--- src/rtl/uart_report_scheduler_pkg.sv ---
// rtl/uart_report_scheduler_pkg.sv - shared states, frame constants and frame byte helpers
package uart_report_scheduler_pkg;

    typedef enum logic [1:0] {ST_IDLE, ST_LOAD, ST_SEND, ST_GAP} sched_state_e;

    localparam logic [7:0] MARKER   = 8'h00;
    localparam logic [1:0] DATA_TAG = 2'b01;
    localparam logic       FREQ_TAG = 1'b1;

    function automatic logic [2:0] frame_len(input logic send_freq);
        return send_freq ? 3'd5 : 3'd4;
    endfunction

    // Without the frequency byte the frame starts at the fixed 0x00 byte.
    function automatic logic [7:0] frame_byte(input logic [6:0]  freq,
                                              input logic [15:0] err,
                                              input logic [2:0]  idx,
                                              input logic        send_freq);
        logic [2:0] pos;
        pos = send_freq ? idx : idx + 3'd1;
        case (pos)
            3'd0:    frame_byte = {FREQ_TAG, freq};
            3'd2:    frame_byte = {DATA_TAG, err[5:0]};
            3'd3:    frame_byte = {DATA_TAG, err[11:6]};
            3'd4:    frame_byte = {DATA_TAG, 2'b00, err[15:12]};
            default: frame_byte = 8'h00;
        endcase
    endfunction

endpackage

--- src/rtl/uart_report_scheduler_fifo.sv ---
// rtl/uart_report_scheduler_fifo.sv - record FIFO with valid/ready push and pop strobe
module report_fifo #(
    parameter int DEPTH = 4,
    parameter int W     = 25
) (
    input  logic         clk_i,
    input  logic         rst_i,
    input  logic         push_valid_i,
    output logic         push_ready_o,
    input  logic [W-1:0] push_data_i,
    input  logic         pop_i,
    output logic [W-1:0] pop_data_o,
    output logic         empty_o,
    output logic         full_o
);
    localparam int PW = (DEPTH > 1) ? $clog2(DEPTH) : 1;

    logic [W-1:0]  mem_q [DEPTH];
    logic [PW-1:0] wr_q, rd_q;
    logic [PW:0]   cnt_q;
    logic          push, pop;

    // Occupancy carries one extra bit so full and empty never alias.
    assign full_o       = (cnt_q == (PW+1)'(DEPTH));
    assign empty_o      = (cnt_q == '0);
    assign push_ready_o = !full_o;
    assign push         = push_valid_i && !full_o;
    assign pop          = pop_i && !empty_o;
    assign pop_data_o   = mem_q[rd_q];

    always_ff @(posedge clk_i or posedge rst_i) begin
        if (rst_i) begin
            wr_q  <= '0;
            rd_q  <= '0;
            cnt_q <= '0;
        end else begin
            if (push) wr_q <= wr_q + 1'b1;
            if (pop)  rd_q <= rd_q + 1'b1;
            cnt_q <= cnt_q + {{PW{1'b0}}, push} - {{PW{1'b0}}, pop};
        end
    end

    always_ff @(posedge clk_i) begin
        if (push) mem_q[wr_q] <= push_data_i;
    end

endmodule

--- src/rtl/uart_report_scheduler.sv ---
// rtl/uart_report_scheduler.sv - serializes queued result records and end marker onto one UART
module uart_report_scheduler
    import uart_report_scheduler_pkg::*;
#(
    parameter int DEPTH      = 4,
    parameter int GAP_CYCLES = 10000,
    parameter bit SEND_FREQ  = 1'b1
) (
    input  logic        CLOCK_50,
    input  logic        reset_counter,
    input  logic        rpt_valid,
    output logic        rpt_ready,
    input  logic [8:0]  rpt_freq,
    input  logic [15:0] rpt_errors,
    input  logic        mark_req,
    output logic        mark_ack,
    output logic [7:0]  UART_data,
    output logic        send_UART_data,
    output logic        frame_done,
    output logic        busy
);
    localparam int              CW       = ($clog2(GAP_CYCLES) > 16) ? $clog2(GAP_CYCLES) : 16;
    localparam logic [CW-1:0]   GAP_END  = CW'(GAP_CYCLES - 2);
    localparam logic [2:0]      LAST_IDX = frame_len(SEND_FREQ) - 3'd1;

    sched_state_e  state_q, state_d;
    logic [2:0]    idx_q, idx_d;
    logic [8:0]    freq_q, freq_d;
    logic [15:0]   err_q, err_d;
    logic          marker_q, marker_d;
    logic          pend_q, pend_d;
    logic [CW-1:0] cnt_q, cnt_d;
    logic [7:0]    data_q, data_d;
    logic          fifo_pop, fifo_empty, fifo_full;
    logic [24:0]   head;
    logic          unused_freq_hi;

    assign unused_freq_hi = ^freq_q[8:7];

    report_fifo #(.DEPTH(DEPTH), .W(25)) u_fifo (
        .clk_i        (CLOCK_50),
        .rst_i        (reset_counter),
        .push_valid_i (rpt_valid),
        .push_ready_o (rpt_ready),
        .push_data_i  ({rpt_freq, rpt_errors}),
        .pop_i        (fifo_pop),
        .pop_data_o   (head),
        .empty_o      (fifo_empty),
        .full_o       (fifo_full)
    );

    assign UART_data = data_q;
    assign busy      = !(state_q == ST_IDLE && fifo_empty && !pend_q);

    always_comb begin
        state_d        = state_q;
        idx_d          = idx_q;
        freq_d         = freq_q;
        err_d          = err_q;
        marker_d       = marker_q;
        cnt_d          = cnt_q;
        data_d         = data_q;
        pend_d         = pend_q | mark_req;
        fifo_pop       = 1'b0;
        send_UART_data = 1'b0;
        mark_ack       = 1'b0;
        frame_done     = 1'b0;
        case (state_q)
            ST_IDLE: begin
                if (!fifo_empty) begin
                    state_d = ST_LOAD;
                end else if (pend_q) begin
                    marker_d = 1'b1;
                    data_d   = MARKER;
                    state_d  = ST_SEND;
                end
            end
            ST_LOAD: begin
                fifo_pop        = 1'b1;
                {freq_d, err_d} = head;
                idx_d           = 3'd0;
                marker_d        = 1'b0;
                data_d          = frame_byte(head[22:16], head[15:0], 3'd0, SEND_FREQ);
                state_d         = ST_SEND;
            end
            ST_SEND: begin
                send_UART_data = 1'b1;
                cnt_d          = '0;
                state_d        = ST_GAP;
                if (marker_q) begin
                    mark_ack = 1'b1;
                    pend_d   = mark_req;
                end
            end
            ST_GAP: begin
                cnt_d = cnt_q + 1'b1;
                // Leaving at GAP_CYCLES-2 puts successive strobes exactly GAP_CYCLES apart.
                if (cnt_q == GAP_END) begin
                    if (!marker_q && idx_q != LAST_IDX) begin
                        idx_d   = idx_q + 3'd1;
                        data_d  = frame_byte(freq_q[6:0], err_q, idx_q + 3'd1, SEND_FREQ);
                        state_d = ST_SEND;
                    end else begin
                        frame_done = !marker_q;
                        state_d    = ST_IDLE;
                    end
                end
            end
            default: state_d = ST_IDLE;
        endcase
    end

    always_ff @(posedge CLOCK_50 or posedge reset_counter) begin
        if (reset_counter) begin
            state_q  <= ST_IDLE;
            idx_q    <= '0;
            freq_q   <= '0;
            err_q    <= '0;
            marker_q <= 1'b0;
            pend_q   <= 1'b0;
            cnt_q    <= '0;
            data_q   <= 8'h00;
        end else begin
            state_q  <= state_d;
            idx_q    <= idx_d;
            freq_q   <= freq_d;
            err_q    <= err_d;
            marker_q <= marker_d;
            pend_q   <= pend_d;
            cnt_q    <= cnt_d;
            data_q   <= data_d;
        end
    end

endmodule

--- config.mk ---
export PLATFORM = ihp-sg13g2
export DESIGN_NAME = uart_report_scheduler
export DESIGN_NICKNAME = d
export VERILOG_FILES = /design/src/rtl/uart_report_scheduler_pkg.sv /design/src/rtl/uart_report_scheduler_fifo.sv /design/src/rtl/uart_report_scheduler.sv
export SDC_FILE = /design/constraint.sdc
export NUM_CORES = 1
export LEC_CHECK = 0
export ABC_CLOCK_PERIOD_IN_PS = 2000
export BUFFER_PORTS_ARGS = -buffer_cell sg13g2_buf_2
export CAP_MARGIN = 20
export CORE_MARGIN = 20
export CORE_UTILIZATION = 35
export CTS_BUF_LIST = sg13g2_buf_4 sg13g2_buf_8 sg13g2_buf_16
export CTS_CLUSTER_DIAMETER = 60
export DETAILED_ROUTE_END_ITERATION = 8
export GPL_ROUTABILITY_DRIVEN = 0
export PLACE_DENSITY = 0.59
export REMOVE_ABC_BUFFERS = 1
export SLEW_MARGIN = 10
export SYNTH_ARGS = -nofsm -noshare
export SYNTH_HDL_FRONTEND = slang
export SYNTH_SLANG_ARGS = --single-unit
--- constraint.sdc ---
create_clock -name CLOCK_50 -period 2 [get_ports CLOCK_50]
set_clock_uncertainty 0.15 [all_clocks]
set_input_delay 0.4 -clock CLOCK_50 [delete_from_list [all_inputs] [get_ports CLOCK_50]]
set_output_delay 0.4 -clock CLOCK_50 [all_outputs]
set_load 0.02 [all_outputs]
==> impl_metrics.ini <==
[timing]
drv_fanout = 1
worst_slew_pin_slew_ns = 0.414
hold_violations = 0
final-setup-viol-count = 0
relSlewSlack_pct = 83.5
maxSlewViolCount = 0
fin_crit_sh_pct = 93.1
fmax_mhz = 537
postLayoutSetupSlackWorst_ns = 0.138
whs_ns = 0.0582
period_minus_slack_ns = 1.86

[pwr]
power_uw = 11200
p_int_uw = 9090
power_density_nw_per_um2 = 702
pwr-share-clk_pct = 30.7
p_sw_uw = 2060
comb_power_share_pct = 14.9
power.share.sequential_pct = 54.4
total_leakage_power_uw = 1.41
switching_share_pct = 18.5
vdd_drop_max_uv = 6080

[final_layout]
syn2layout_area_growth_pct = 20.3
design_area_um2 = 15900
final_core_util_pct = 43.4
diodes = 0
most-common-layout-cells = dfrbpq_1 (146), mux2_1 (123), tiehi (92), buf_1 (51), buf_2 (49)
final_nets = 807
final_common_cell = dfrbpq_1
drive_gt1_share_pct = 15.8

[route]
wl_metal4_um = 181
drt_pre_antenna_iters = 4
finalWirelength_um = 22700
metal3WireLength_um = 9670
via_per_inst = 5.90
final_antenna_net_count = 0
dr.first_iter.drc_count = 180
num_vias = 4618
wl_per_cell_um = 29.0
wl_metal2_um = 12800
drc = 0

[die]
die_area_um2 = 54900
initial_core_util_pct = 36.1
placementRows = 50
die_w_um = 234
io_pins = 42
nWellTaps = 0
placeableCoreArea_um2 = 36700
die_h_um = 234

[cts]
tritoncts = done
cts_root_buffer = buf_8
clock-sinks = 153
clk_latency_ns = 0.37
clockBufferDepth = 3
clk_pin_slew_ns = 0.03
htree_levels = 5
cts_inserted_buffers = 49

[critical_path]
critPathMaxStageDelay_ns = 0.21
crit_arrival_ns = 1.31
required_ns = 1.45
crit_type = flop to primary output
path_max_fanout = 5
crit_path_end_kind = primary output
cp_top_family = simple AND/OR/NAND/NOR gates
cp_common_cell = nor4_2
cpMaxStageDelayCell = dfrbpq_1
worstPathCellList = or2_1 > nor4_2 > nand2_2 > nor4_2 > buf_2
start_kind = flop
critPathBufInv = 1

[status]
status = finished, violations left
violations = fanout limit

[yosys]
ys_ff_latch = 153
synthCells = 573
ys_types = 36
synth_area_per_cell_um2 = 23.1
yosysWarnings = 1
seq_area_frac_synth_pct = 56.7
netlist_area_um2 = 13200

[grt]
grt_max_degree = 17
grt_first_pass_wirelength_um = 35700
grt-ovfl-total = 0
grt_usage_pct = 5.62
antenna_found_initial = 0
first_global_vias = 5160

[place]
hpwl_um = 16900
place_ws_ns = 0.222
placed_area_um2 = 14300
portBuffers = 39

[worst_hold_path]
hp-class = input port to flop

[run]
maxCapViolCount = 0
[layout make-up]
type,instances,area (µm²)
fillers,2123,20700
flip-flops and latches,153,7510
multi-input cells,349,5080
clock buffers,49,1500
repair buffers,107,962
tie cells,92,668
inverters,26,142
clock inverters,7,38.1
[cell usage after synthesis, drive strengths merged]
master / number / area share, %
dfrbpq: 153 / 57
mux2: 123 / 17
buf: 44 / 4.0
nand2: 33 / 1.8
inv: 26 / 1.1
mux4: 23 / 6.6
nor2: 22 / 1.2
o21ai: 22 / 1.5
a21oi: 19 / 1.3
nand3: 17 / 1.2
nand2b: 15 / 1.0
a22oi: 14 / 1.1
nor3: 14 / 1.1
a21o: 6 / 0.58
and2: 6 / 0.41
and3: 5 / 0.48
nor2b: 5 / 0.37
nand4: 4 / 0.33
nor4: 4 / 0.49
a221oi: 3 / 0.33
or2: 3 / 0.21
xnor2: 3 / 0.33
and4: 2 / 0.22
nand3b: 2 / 0.19
or3: 2 / 0.19
xor2: 2 / 0.22
tiehi: 1 / 0.055
[cell families after synthesis]
logic type	Yosys count	synth area share, %
muxes	146	23.5
buffers and inverters	70	5.04
AOI/OAI and AO/OA	64	4.91
and+or+nand+nor	134	9.26
other	1	0.0549
xor gates and xnor gates	5	0.549
DFF	153	56.7
[per-layer routing]
metal   vias up  share of wire, %  track usage [%]
Metal1     2504                 -                -
Metal2     2075                57             14.2
Metal3       39                43             8.85
Metal4        0              0.80                0
Metal5        -                 0                0
[flip-flops by register name, summed over array words and instances (netlist names)]
name,flops
u_fifo.rd_q,2
marker_q,1
UART_data,8
pend_q,1
freq_q,7
u_fifo.mem_q,92
u_fifo.wr_q,2
cnt_q,16
state_q,2
u_fifo.cnt_q,3
idx_q,3
err_q,16
[repair_timing]
| action | CTS | global route |
|---|---|---|
| setup buffers | 0 | 4 |
| pin swaps | 0 | 4 |
| resized for setup | 1 | 10 |
| setup endpoints to repair | 1 | 1 |
| hold buffers | 0 | 0 |
[power groups by stage]
stage	Clock [µW]	Combinational, µW	Sequential (µW)
floorplan	0	1290	5960
global placement	0	1610	6040
detailed placement	0	1660	6110
CTS	3460	1680	6080
global route	3600	1810	6170
finish	3420	1660	6070
[worst min-delay path: stages]
cell and delay, ns:
buf_2 0.06, inv_1 0.03, o21ai_1 0.04
[path summary, 6_finish.rpt]
kind                       slack [ns]  cells after the start          start          to
max                              0.14                      5      cnt_q[11]  frame_done
max in group asynchronous        0.93                      4  reset_counter    err_q[9]
max reg2reg                      0.34                      6       cnt_q[0]   cnt_q[15]
min                              0.06                      3       mark_req      pend_q
min in group asynchronous        0.25                      2  reset_counter    cnt_q[2]
min reg2reg                      0.15                      2      freq_q[0]   freq_q[0]
[through the flow]
stage                     TNS [ns]  cells
after CTS                        0    779
after global routing      -0.00399    783
after global placement           0    723
after detailed placement         0    723
final                            0    783
after floorplan                  0    620
No activity file was read; power rests on OpenSTA's default activity.
